<file path="src/rtl/chb_pkg.sv">
// Shared defaults and select-decoding helper for the coded-symbol channel buffer.
package chb_pkg;

  localparam int W_DEF     = 2;
  localparam int N_DEF     = 3;
  localparam int DEPTH_DEF = 4;

  // Widest strobe vector the decoder helper accepts.
  localparam int MAX_N = 32;
  localparam int IDX_W = $clog2(MAX_N);

  typedef logic [$clog2(N_DEF)-1:0] bank_idx_t;

  typedef struct packed {
    logic             is_zero;
    logic             is_onehot;
    logic [IDX_W-1:0] index;
  } onehot_t;

  function automatic onehot_t onehot_chk(input logic [MAX_N-1:0] vec);
    onehot_t res;
    int      cnt;
    res = '0;
    cnt = 0;
    for (int i = 0; i < MAX_N; i++) begin
      if (vec[i]) begin
        cnt       = cnt + 1;
        res.index = IDX_W'(i);
      end
    end
    res.is_zero   = (cnt == 0);
    res.is_onehot = (cnt == 1);
    return res;
  endfunction

endpackage

</file>
<file path="src/rtl/chb_fifo.sv">
// Small synchronous FIFO; head is read straight from the register array.
module chb_fifo #(
  parameter int W     = 2,
  parameter int DEPTH = 4
) (
  input  logic                       clk,
  input  logic                       rst,
  input  logic                       push,
  input  logic                       pop,
  input  logic [W-1:0]               din,
  output logic [W-1:0]               dout,
  output logic                       full,
  output logic                       empty,
  output logic [$clog2(DEPTH+1)-1:0] level
);

  localparam int AW = $clog2(DEPTH);
  localparam int LW = $clog2(DEPTH+1);

  logic [W-1:0]  mem [DEPTH];
  logic [AW-1:0] wr_ptr;
  logic [AW-1:0] rd_ptr;
  logic          do_push;
  logic          do_pop;

  assign full    = (level == LW'(DEPTH));
  assign empty   = (level == '0);
  assign do_pop  = pop && !empty;
  assign do_push = push && (!full || do_pop);
  assign dout    = mem[rd_ptr];

  always_ff @(posedge clk or negedge rst) begin
    if (!rst) begin
      for (int i = 0; i < DEPTH; i++) mem[i] <= '0;
      wr_ptr <= '0;
      rd_ptr <= '0;
      level  <= '0;
    end else begin
      if (do_push) begin
        mem[wr_ptr] <= din;
        wr_ptr      <= wr_ptr + AW'(1);
      end
      if (do_pop) rd_ptr <= rd_ptr + AW'(1);
      case ({do_push, do_pop})
        2'b10:   level <= level + LW'(1);
        2'b01:   level <= level - LW'(1);
        default: level <= level;
      endcase
    end
  end

endmodule

</file>
<file path="src/rtl/chb_stream.sv">
// Bank-select alignment stage feeding a ready/valid symbol FIFO, with
// sticky illegal-select and overflow flags.
module chb_stream
  import chb_pkg::*;
#(
  parameter int W     = W_DEF,
  parameter int N     = N_DEF,
  parameter int DEPTH = DEPTH_DEF
) (
  input  logic                       clk,
  input  logic                       rst,
  input  logic                       en,
  input  logic [N-1:0]               rd_sel,
  input  logic [N*W-1:0]             sym_in,
  input  logic                       clr,
  output logic [W-1:0]               out_data,
  output logic                       out_valid,
  input  logic                       out_ready,
  output logic [$clog2(DEPTH+1)-1:0] level,
  output logic [$clog2(N)-1:0]       last_bank,
  output logic                       sel_err,
  output logic                       ovf
);

  localparam int BW = $clog2(N);

  logic [MAX_N-1:0] sel_ext;
  onehot_t          chk;
  logic             sel_bad;
  logic             pend;
  logic [BW-1:0]    bank_q;
  logic [W-1:0]     push_data;
  logic             full;
  logic             empty;
  logic             pop;
  logic             push_ok;
  logic             drop;

  always_comb begin
    sel_ext         = '0;
    sel_ext[N-1:0]  = rd_sel;
    chk             = onehot_chk(sel_ext);
    sel_bad         = en && !chk.is_zero && !chk.is_onehot;
  end

  // Bank data arrives one cycle after its strobe, so the registered index picks the slice.
  always_comb begin
    push_data = '0;
    for (int i = 0; i < N; i++) begin
      if (bank_q == BW'(i)) push_data = sym_in[i*W +: W];
    end
  end

  // Handshake: a symbol transfers on any rising edge where out_valid && out_ready;
  // out_valid never depends on out_ready, and out_data holds while out_valid && !out_ready.
  assign out_valid = !empty;
  assign pop       = out_valid && out_ready;
  assign push_ok   = pend && (!full || pop);
  assign drop      = pend && full && !pop;

  always_ff @(posedge clk or negedge rst) begin
    if (!rst) begin
      pend      <= 1'b0;
      bank_q    <= '0;
      last_bank <= '0;
      sel_err   <= 1'b0;
      ovf       <= 1'b0;
    end else begin
      pend <= en && chk.is_onehot;
      if (en && chk.is_onehot) bank_q <= BW'(chk.index);
      if (push_ok) last_bank <= bank_q;
      if (sel_bad)  sel_err <= 1'b1;
      else if (clr) sel_err <= 1'b0;
      if (drop)     ovf <= 1'b1;
      else if (clr) ovf <= 1'b0;
    end
  end

  chb_fifo #(
    .W     (W),
    .DEPTH (DEPTH)
  ) u_fifo (
    .clk   (clk),
    .rst   (rst),
    .push  (push_ok),
    .pop   (pop),
    .din   (push_data),
    .dout  (out_data),
    .full  (full),
    .empty (empty),
    .level (level)
  );

endmodule

</file>
<file path="config.mk">
export PLATFORM = ihp-sg13g2
export DESIGN_NAME = chb_stream
export DESIGN_NICKNAME = d
export VERILOG_FILES = /design/src/rtl/chb_pkg.sv /design/src/rtl/chb_fifo.sv /design/src/rtl/chb_stream.sv
export SDC_FILE = /design/constraint.sdc
export NUM_CORES = 1
export LEC_CHECK = 0
export ABC_AREA = 1
export ABC_CLOCK_PERIOD_IN_PS = 850
export BUFFER_PORTS_ARGS = -buffer_cell sg13g2_buf_4
export CAP_MARGIN = 0
export CORE_MARGIN = 25
export CORE_UTILIZATION = 50
export DETAILED_ROUTE_END_ITERATION = 6
export GPL_TIMING_DRIVEN = 0
export PLACE_DENSITY_LB_ADDON = 0.12
export SYNTH_ARGS = -nofsm -noshare
export SYNTH_HDL_FRONTEND = slang
export SYNTH_SLANG_ARGS = --single-unit
</file>
<file path="constraint.sdc">
create_clock -name clk -period 0.85 [get_ports clk]
set_input_delay 0.17 -clock clk [delete_from_list [all_inputs] [get_ports clk]]
set_output_delay 0.17 -clock clk [all_outputs]
set_load 0.01 [all_outputs]
</file>
==> results.py, run 1 <==
metrics = {
    "status": {
        "outcome": "complete, but fails checks",
        "violations": "setup timing",
    },
    "critical_path": {
        "critPathLaunchType": "register",
        "cp_cell_sequence": "inv_4 -> nand2_2 -> a22oi_1 -> buf_4",
        "crit_family": "flip-flops",
        "worst-path-max-fanout": 6,
        "crit_path_start": "u_fifo.rd_ptr[0]",
        "path_class": "register to output pin",
        "worstReg2RegStart": "u_fifo.level[2]",
        "crit_path_top_delay_cell": "dfrbpq_2",
        "critPathArrivalTime_ns": 0.77,
        "slowest_delay_ns": 0.24,
        "cp-end-kind": "output pin",
        "crit_buf_inv": 2,
        "required_ns": 0.68,
    },
    "floorplan": {
        "io_pins": 24,
        "rows": 16,
        "tap_cells": 0,
        "start_util": 0.520,
        "coreArea_um2": 3720,
        "die_w_um": 112,
        "die_area_um2": 12600,
        "die-height_um": 112,
    },
    "layout": {
        "finalInstanceArea_um2": 2490,
        "multiInputGateArea_um2": 789,
        "drive_above_1_share": 0.304,
        "antenna_cells": 0,
        "fill_cells": 194,
        "final_util": 0.670,
        "syn2layout_area_growth_pct": 28.8,
        "finalNetCount": 182,
        "regArea_um2": 1090,
    },
    "grt": {
        "grt_first_pass_wirelength_um": 5790,
        "grt_pass1_vias": 931,
        "antenna_found_initial": 0,
        "grt_usage": 0.0433,
        "grt_overflow": 0,
        "grt_start_max_net_pins": 9,
    },
    "drt": {
        "wl_metal4_um": 93,
        "drt_iter0_drc": 51,
        "drt-total-wl_um": 3750,
        "drtPass1Iterations": 4,
        "vias": 918,
        "wl_metal2_um": 2130,
        "wl_per_cell_um": 22.3,
        "routed_via_density": 5.46,
        "wl_metal3_um": 1530,
        "drc": 0,
        "antenna_left": 0,
    },
    "logic_synthesis": {
        "yosysWarnings": 1,
        "syn_area_um2": 1930,
        "synth.avg_cell_area_um2": 16.0,
        "syn_inst": 121,
        "yosys.cell_types.count": 16,
        "synth-seq-cells": 22,
        "ys_seq_area_frac": 0.558,
        "synthesis.nets": 135,
    },
    "place": {
        "placed_area_um2": 2290,
        "hpwl_um": 2740,
        "port_buffers": 23,
        "gp_congestion": 0.516,
    },
    "pwr": {
        "p_sw_frac": 0.275,
        "p_per_area_nw_per_um2": 1480,
        "pwr-share-comb": 0.320,
        "pwr-share-seq": 0.587,
        "p_leak_nw": 89.9,
        "cellInternalPower_mw": 2.67,
        "peakVddDrop_mv": 10.5,
        "switchingPower_mw": 1.01,
        "clkPwrFrac": 0.093,
        "total_power_mw": 3.69,
    },
    "timing": {
        "holdWs_ns": 0.118,
        "maxSlewHeadroom": 0.907,
        "fmax_mhz": 1060,
        "post-route-period-util": 1.11,
        "post-route-min-period_ns": 0.940,
        "tightest_slew_ns": 0.234,
        "finalClockSkew_ns": 0.0110,
        "drv_fanout": 0,
        "finalHoldViolCount": 0,
        "grt_setup_unrepaired": "yes",
        "slew_violations": 0,
        "post-route-worst-setup-slack_ns": -0.0905,
        "setup_viol": 7,
    },
    "hold_path": {
        "min_path_type": "input pin to register",
        "min_from": "clr",
    },
    "cts": {
        "cts.clk_slew.worst_paths_ns": 0.07,
        "cts.sink_count": 22,
        "clock_latency_ns": 0.20,
        "tritoncts": "built",
        "root_buffer": "buf_2",
        "h-tree-depth": 2,
        "numCtsBuffers": 5,
        "clockBufferDepth": 2,
    },
    "flow_run": {
        "cap_violations": 0,
    },
}
## final cells by class
class | count | area share
clock buffer | 5 | 0.0182
clock inverter | 2 | 0.00437
inverter | 16 | 0.0408
multi-input combinational | 83 | 0.317
sequential | 22 | 0.436
timing repair buffer | 40 | 0.184
## state kept, by name, indices dropped and copies added, names as in the netlist
name,cells
sel_err,1
last_bank,2
u_fifo.mem,8
ovf,1
pend,1
u_fifo.wr_ptr,2
u_fifo.level,3
u_fifo.rd_ptr,2
bank_q,2
## final timing paths
| check | endpoint | cells after the start | slack [ns] |
|---|---|---|---|
| setup reg to reg | u_fifo.mem[6] | 7 | -0.03 |
| min in group asynchronous | u_fifo.level[1] | 2 | 0.39 |
| hold reg to reg | u_fifo.wr_ptr[0] | 1 | 0.29 |
| setup / recovery | out_data[1] | 4 | -0.09 |
| hold / removal | sel_err | 2 | 0.12 |
| max in group asynchronous | u_fifo.mem[1] | 3 | 0.16 |
## synthesized netlist by cell type
library cell	instances	share of area
a21oi_1	5	0.023
a22oi_1	3	0.017
and3_1	2	0.013
dfrbpq_1	22	0.56
inv_1	14	0.039
inv_2	1	0.0038
inv_4	1	0.0056
nand2_1	29	0.11
nand2_2	5	0.028
nand2b_1	1	0.0047
nand3_1	10	0.047
nor2_1	3	0.011
nor2_2	3	0.017
nor2b_1	2	0.0094
o21ai_1	13	0.061
xnor2_1	7	0.053
## cells in the final DEF (no fill, tap or decap), drive strengths merged
cell type  count
xnor2          7
o21ai         13
dfrbpq        22
nand2         34
nor2b          2
a21oi          5
inv           18
nand2b         1
nand3         10
buf           45
a22oi          3
and3           2
nor2           6
## layer usage
metal / GRT usage / share of wire / up-vias
Metal1: - / - / 500
Metal3: 0.0667 / 0.41 / 24
Metal5: 0 / 0 / -
Metal2: 0.111 / 0.57 / 394
Metal4: 0.00114 / 0.025 / 0
## cell families after synthesis
logic type	Yosys count	share of synthesized area
compound gates	21	0.101
xor+xnor	7	0.0526
buf+inv	16	0.0488
flops	22	0.558
simple gates	55	0.239
## stage by stage
step | cells | worst slack [ns] | setup TNS [ns]
finish | 168 | -0.0905 | -0.240
global route | 168 | -0.149 | -1.48
CTS | 159 | -0.106 | -0.376
detailed placement | 147 | -0.0861 | -1.55
global placement | 144 | -0.0684 | -0.479
floorplan | 121 | 0.00339 | 0
## power groups by stage
stage / registers [mW] / clock network [mW] / logic [mW]
floorplan: 2.13 / 0 / 0.574
global placement: 2.14 / 0 / 0.980
detailed placement: 2.16 / 0 / 0.999
CTS: 2.17 / 0.350 / 1.09
global route: 2.21 / 0.389 / 1.31
finish: 2.17 / 0.344 / 1.18
## repair_timing
action	4_1_cts	5_1_grt
hold buffers	0	0
pin swaps	2	3
gates resized for setup	11	3
setup buffers	5	10
endpoints found under the setup margin	15	16
Note: power is estimated with default switching activity, not from simulation.
==> run 2, diff against run 1 <==
--- a/config.mk
+++ b/config.mk
@@ -5,7 +5,6 @@
 export SDC_FILE = /design/constraint.sdc
 export NUM_CORES = 1
 export LEC_CHECK = 0
-export ABC_AREA = 1
 export ABC_CLOCK_PERIOD_IN_PS = 850
 export BUFFER_PORTS_ARGS = -buffer_cell sg13g2_buf_4
 export CAP_MARGIN = 0
==> results.py, run 2 <==
metrics = {
    "logic_synthesis": {
        "synth_common_cells": "22 x dfrbpq_1, 10 x mux2_1, 10 x nand2_1",
        "synth_most_common_cell": "dfrbpq_1",
        "syn_inst": 107,
        "yosysWarnings": 1,
        "ys_seq_area_frac": 0.513,
        "synth_top_cell_area_share": 0.513,
        "synthesis.nets": 121,
        "synth-seq-cells": 22,
        "syn_area_um2": 2100,
        "yosysTopAreaCell": "dfrbpq_1",
        "synthFlopType": "dfrbpq_1",
        "synth.avg_cell_area_um2": 19.6,
        "synth_area_leaders": "dfrbpq_1 51%, mux2_1 8.6%, o21ai_1 3.9%",
        "yosys.cell_types.count": 27,
    },
    "layout": {
        "largest_reg_flops": 8,
        "final-instance-count-excl-fill": 155,
        "final_util": 0.683,
        "finalInstanceArea_um2": 2660,
        "finalNetCount": 168,
        "final_cell_mix": "23 x buf_4, 16 x dfrbpq_1, 11 x buf_1, 10 x mux2_1, 10 x buf_2",
        "syn2layout_area_growth_pct": 26.5,
        "mostFrequentLayoutCell": "buf_4",
        "regArea_um2": 1090,
        "largestRegisters": "u_fifo.mem: 8 flops, u_fifo.level: 3 flops",
        "top_register": "u_fifo.mem",
        "drive_above_1_share": 0.335,
        "antenna_cells": 0,
        "fill_cells": 178,
        "multiInputGateArea_um2": 924,
    },
    "cts": {
        "numCtsBuffers": 5,
        "tritoncts": "built",
        "cts.clk_slew.worst_paths_ns": 0.07,
        "clockBufferDepth": 2,
        "h-tree-depth": 2,
        "cts.sink_count": 22,
        "root_buffer": "buf_2",
        "clock_latency_ns": 0.19,
    },
    "drt": {
        "vias": 878,
        "antenna_left": 0,
        "routed_via_density": 5.66,
        "drc": 0,
        "drt-total-wl_um": 3580,
        "wl_per_cell_um": 23.1,
        "drtPass1Iterations": 4,
        "drt_iter0_drc": 50,
    },
    "status": {
        "outcome": "complete, but fails checks",
        "violations": "setup timing",
    },
    "timing": {
        "grt_setup_unrepaired": "yes",
        "drv_fanout": 0,
        "maxSlewHeadroom": 0.913,
        "finalHoldViolCount": 0,
        "fmax_mhz": 1100,
        "finalClockSkew_ns": 0.00970,
        "tightest_slew_ns": 0.218,
        "setup_viol": 9,
        "fin_tns_setup_ns": -0.268,
        "post-route-min-period_ns": 0.907,
        "slew_violations": 0,
        "post-route-period-util": 1.07,
        "post-route-worst-setup-slack_ns": -0.0571,
    },
    "pwr": {
        "peakVddDrop_mv": 14.4,
        "p_per_area_nw_per_um2": 1330,
        "p_leak_nw": 98.3,
    },
    "floorplan": {
        "coreArea_um2": 3890,
        "start_util": 0.540,
        "die_w_um": 115,
        "die-height_um": 115,
        "tap_cells": 0,
        "rows": 16,
        "die_area_um2": 13200,
        "io_pins": 24,
    },
    "grt": {
        "grt_first_pass_wirelength_um": 5800,
        "grt_usage": 0.0417,
        "grt_overflow": 0,
        "antenna_found_initial": 0,
        "grt-busiest-layer": "Metal2",
        "grt_util_metal2": 0.107,
        "use_metal3": 0.0650,
        "grt_start_max_net_pins": 9,
        "grt_pass1_vias": 952,
        "grt_use_metal4": 0,
    },
    "hold_path": {
        "min_path_type": "input pin to register",
    },
    "critical_path": {
        "required_ns": 0.68,
        "critPathLaunchType": "register",
        "worst-r2r-setup-slack_ns": -0.04,
        "r2r-end": "u_fifo.mem[6]",
        "crit_buf_inv": 1,
        "cp-endpoint": "out_data[1]",
        "crit_path_top_delay_cell": "dfrbpq_2",
        "cp-end-kind": "output pin",
        "crit_path_start": "u_fifo.rd_ptr[0]",
        "cp_cell_sequence": "mux4_1 -> buf_4",
        "critPathArrivalTime_ns": 0.74,
        "path_class": "register to output pin",
        "worstReg2RegStart": "u_fifo.level[2]",
        "path_depth": 2,
        "r2r_cells": 4,
        "worst-path-max-fanout": 3,
        "slowest_delay_ns": 0.23,
        "crit_family": "flip-flops",
    },
    "place": {
        "place_inst": 135,
        "port_buffers": 22,
        "gp_congestion": 0.498,
        "placed_area_um2": 2470,
        "hpwl_um": 2730,
    },
    "flow_run": {
        "cap_violations": 0,
    },
}
run 2: cell types whose count changed after synthesis, moves of 4 or more:
cell      previous run  this run
nand2_2              5         0
nand3b_1             0         4
o21ai_1             13         9
nand2_1             29        10
mux2_1               0        10
inv_1               14         6
run 2: per-stage QoR:
stage	setup WS, ns	power (mW)	hold WS (ns)
after floorplan	-0.0423	2.74	0.251
after global placement	-0.0796	3.12	0.284
after detailed placement	-0.214	3.17	0.290
after CTS	-0.0740	3.57	0.119
after global routing	-0.121	3.74	0.103
final	-0.0571	3.54	0.129
run 2: worst min path at each step:
stage               from  endpoint  slack (ns)  depth (start not counted)
floorplan            clr       ovf        0.25                          1
global placement     ovf       ovf        0.28                          2
detailed placement   ovf       ovf        0.29                          2
CTS                  clr       ovf        0.12                          2
global route         clr       ovf        0.10                          2
finish               clr       ovf        0.13                          2
run 2: worst reg2reg max path, stage delays in order, from the launching register on:
cell	delay (ns)
dfrbpq_2	0.21
nor2b_2	0.10
a21o_2	0.17
nor3_2	0.12
mux2_1	0.18
run 2: layer usage:
layer   share of wire  routed length [um]
Metal2           0.58                2070
Metal3           0.41                1480
Metal4         0.0081                  29
Metal5              0                   0
run 2: cells by family after synthesis:
group	share of synthesized area
buffers and inverters	0.0484
xor gates and xnor gates	0.0346
AOI/OAI and AO/OA	0.100
muxes	0.123
and+or+nand+nor	0.181
DFF	0.513
run 2: power by group:
group | switching, mW | internal [mW] | total, mW
logic | 0.410 | 0.670 | 1.08
clock network | 0.214 | 0.138 | 0.352
registers | 0.191 | 1.92 | 2.11
total | 0.815 | 2.73 | 3.54
run 2: cell type report:
cell class,instances,share of cell area
multi-input cells,77,0.348
plain buffers,1,0.00888
repair buffers,41,0.197
inverters,6,0.0130
flip-flops and latches,22,0.410
clock inverters,2,0.00410
clock buffers,6,0.0198
run 2: repair_timing:
action	4_1_cts	5_1_grt
resized for setup	6	8
setup buffers	14	1
setup endpoints to repair	14	19
pin swaps	8	4
hold buffers	0	0
==> run 3, diff against run 2 <==
--- a/config.mk
+++ b/config.mk
@@ -15,4 +15,5 @@
 export PLACE_DENSITY_LB_ADDON = 0.12
 export SYNTH_ARGS = -nofsm -noshare
 export SYNTH_HDL_FRONTEND = slang
+export SYNTH_HIERARCHICAL = 1
 export SYNTH_SLANG_ARGS = --single-unit
==> results.py, run 3 <==
metrics = {
    "floorplan": {
        "die-height_um": 116,
        "die_w_um": 116,
        "die_area_um2": 13400,
        "io_pins": 24,
        "start_util": 0.550,
        "coreArea_um2": 3920,
        "tap_cells": 0,
        "rows": 16,
    },
    "timing": {
        "grt_setup_unrepaired": "yes",
        "tightest_slew_ns": 0.258,
        "fin_tns_setup_ns": -5.94,
        "post-route-min-period_ns": 1.28,
        "finalClockSkew_ns": 0.0114,
        "finalHoldViolCount": 0,
        "post-route-period-util": 1.50,
        "setup_viol": 21,
        "fmax_mhz": 782,
        "maxSlewHeadroom": 0.897,
        "slew_violations": 0,
        "drv_fanout": 0,
        "post-route-worst-setup-slack_ns": -0.429,
    },
    "logic_synthesis": {
        "synth_most_common_cell": "dfrbpq_1",
        "syn_area_um2": 2160,
        "synth_common_cells": "22 x dfrbpq_1, 10 x mux2_1, 8 x o21ai_1",
        "synth_top_cell_area_share": 0.500,
        "yosys.cell_types.count": 30,
        "ys_seq_area_frac": 0.500,
        "yosysTopAreaCell": "dfrbpq_1",
        "syn_inst": 112,
        "synth_area_leaders": "dfrbpq_1 50%, mux2_1 8.4%, mux4_1 3.5%",
        "synth-seq-cells": 22,
        "yosysWarnings": 4,
        "synth.avg_cell_area_um2": 19.2,
        "synthFlopType": "dfrbpq_1",
        "synthesis.nets": 126,
    },
    "hold_path": {
        "min_path_type": "input pin to register",
        "whs_path_depth": 2,
    },
    "pwr": {
        "peakVddDrop_mv": 12.7,
        "clkPwrFrac": 0.088,
        "p_sw_frac": 0.253,
        "cellInternalPower_mw": 3.08,
        "p_per_area_nw_per_um2": 1410,
        "pwr-share-seq": 0.518,
        "pwr-share-comb": 0.394,
        "p_leak_nw": 90.2,
        "switchingPower_mw": 1.04,
    },
    "status": {
        "outcome": "complete, but fails checks",
        "violations": "setup timing",
    },
    "cts": {
        "numCtsBuffers": 5,
        "clock_latency_ns": 0.21,
        "clockBufferDepth": 2,
        "h-tree-depth": 2,
        "cts.sink_count": 22,
        "tritoncts": "built",
        "cts.clk_slew.worst_paths_ns": 0.08,
        "root_buffer": "buf_2",
    },
    "flow_run": {
        "cap_violations": 0,
    },
    "critical_path": {
        "critPathArrivalTime_ns": 1.37,
        "worst-path-max-fanout": 5,
        "r2r_cells": 10,
        "critPathLaunchType": "register",
        "path_class": "register to register",
        "required_ns": 0.95,
        "slowest_delay_ns": 0.21,
        "cp_cell_sequence": "buf_8 -> nor3_2 -> nand2b_2 -> a21o_1 -> inv_4 -> buf_16 -> inv_2 -> nor2_2 -> nand3b_1 -> mux2_1",
        "path_depth": 10,
        "crit_family": "simple AND/OR/NAND/NOR gates",
        "crit_buf_inv": 4,
        "worst-r2r-setup-slack_ns": -0.43,
        "crit_path_top_delay_cell": "dfrbpq_2",
        "cp-end-kind": "register",
    },
    "layout": {
        "drive_above_1_share": 0.326,
        "final_util": 0.748,
        "final_cell_mix": "26 x buf_1, 23 x buf_4, 18 x dfrbpq_1, 10 x mux2_1, 8 x o21ai_1",
        "antenna_cells": 0,
        "top_register": "u_fifo/mem",
        "mostFrequentLayoutCell": "buf_1",
        "syn2layout_area_growth_pct": 36.0,
        "finalInstanceArea_um2": 2930,
        "finalNetCount": 188,
        "largestRegisters": "u_fifo/mem: 8 flops, u_fifo/level: 3 flops",
        "final-instance-count-excl-fill": 175,
        "largest_reg_flops": 8,
    },
    "drt": {
        "wl_metal4_um": 205,
        "wl_metal2_um": 2510,
        "routed_via_density": 5.91,
        "wl_per_cell_um": 25.5,
        "drtPass1Iterations": 4,
        "vias": 1034,
        "drt_iter0_drc": 80,
        "drt-total-wl_um": 4460,
        "drc": 0,
        "antenna_left": 0,
        "wl_metal3_um": 1740,
    },
    "place": {
        "place_inst": 143,
        "hpwl_um": 2940,
        "port_buffers": 23,
        "placed_area_um2": 2560,
        "gp_congestion": 0.496,
    },
    "grt": {
        "grt_pass1_vias": 986,
        "antenna_found_initial": 0,
        "grt_first_pass_wirelength_um": 6410,
        "grt_overflow": 0,
        "grt_usage": 0.0431,
        "grt_start_max_net_pins": 9,
    },
}
-- run 3: cell count changes after synthesis, moves of 2 or more --
cell	previous run	this run
nand3b_1	4	6
nand2_1	10	5
nor2_1	1	4
nand3_1	7	5
nand2b_1	1	5
nand2_2	0	2
nor3_2	2	0
-- run 3: repair_timing --
item,4_1_cts,5_1_grt
pin swaps,4,6
hold buffers,0,0
setup buffers,20,14
setup endpoints to repair,23,22
gates resized for setup,19,14
-- run 3: worst register-to-register path, stage by stage, from the launching register on --
cell and delay [ns]:
dfrbpq_2 0.21, buf_8 0.08, nor3_2 0.03, nand2b_2 0.12
a21o_1 0.15, inv_4 0.05, buf_16 0.07, inv_2 0.04
nor2_2 0.06, nand3b_1 0.17, mux2_1 0.18
-- run 3: area by class of cell --
class | count | area (um2)
flip-flops and latches | 22 | 1090
multi-input cells | 81 | 991
inverters | 7 | 50.8
clock buffers | 6 | 52.6
repair buffers | 57 | 742
clock inverters | 2 | 10.9
fillers | 152 | 987
-- run 3: cell families (layout without fill, tap and decap cells) --
logic type | count (synthesis) | count (layout) | share of synthesized area
XOR/XNOR | 6 | 6 | 0.0404
flip-flops | 22 | 22 | 0.500
buffers and inverters | 9 | 72 | 0.0505
AND/OR/NAND/NOR | 45 | 45 | 0.207
AO/OA/AOI/OAI | 18 | 18 | 0.0825
multiplexers | 12 | 12 | 0.120
-- run 3: routing by layer --
metal | share of wire | up-vias | global-route usage
Metal5 | 0.00067 | - | 0
Metal4 | 0.046 | 2 | 0
Metal3 | 0.39 | 46 | 0.0647
Metal2 | 0.56 | 456 | 0.113
Metal1 | - | 530 | -
-- run 3: power groups by stage --
stage	Sequential, mW	Combinational (mW)	Clock [mW]
finish	2.14	1.62	0.364
global route	2.16	1.75	0.409
global placement	2.19	1.09	0
CTS	2.12	1.36	0.381
detailed placement	2.13	1.22	0
floorplan	2.15	0.715	0
-- run 3: worst paths after layout --
kind | startpoint | endpoint
min in group asynchronous | rst | u_fifo/mem[6]
hold reg to reg | u_fifo/level[0] | u_fifo/level[0]
setup / recovery | u_fifo/level[0] | u_fifo/mem[7]
setup reg to reg | u_fifo/level[0] | u_fifo/mem[7]
hold / removal | clr | ovf
max in group asynchronous | rst | u_fifo/level[2]
-- run 3: stage by stage --
stage	setup WS, ns	hold slack (ns)	power (mW)
after floorplan	-0.340	0.251	2.86
after global placement	-0.429	0.287	3.27
after detailed placement	-0.756	0.256	3.35
after CTS	-0.404	0.112	3.86
after global routing	-0.494	0.100	4.32
final	-0.429	0.118	4.12
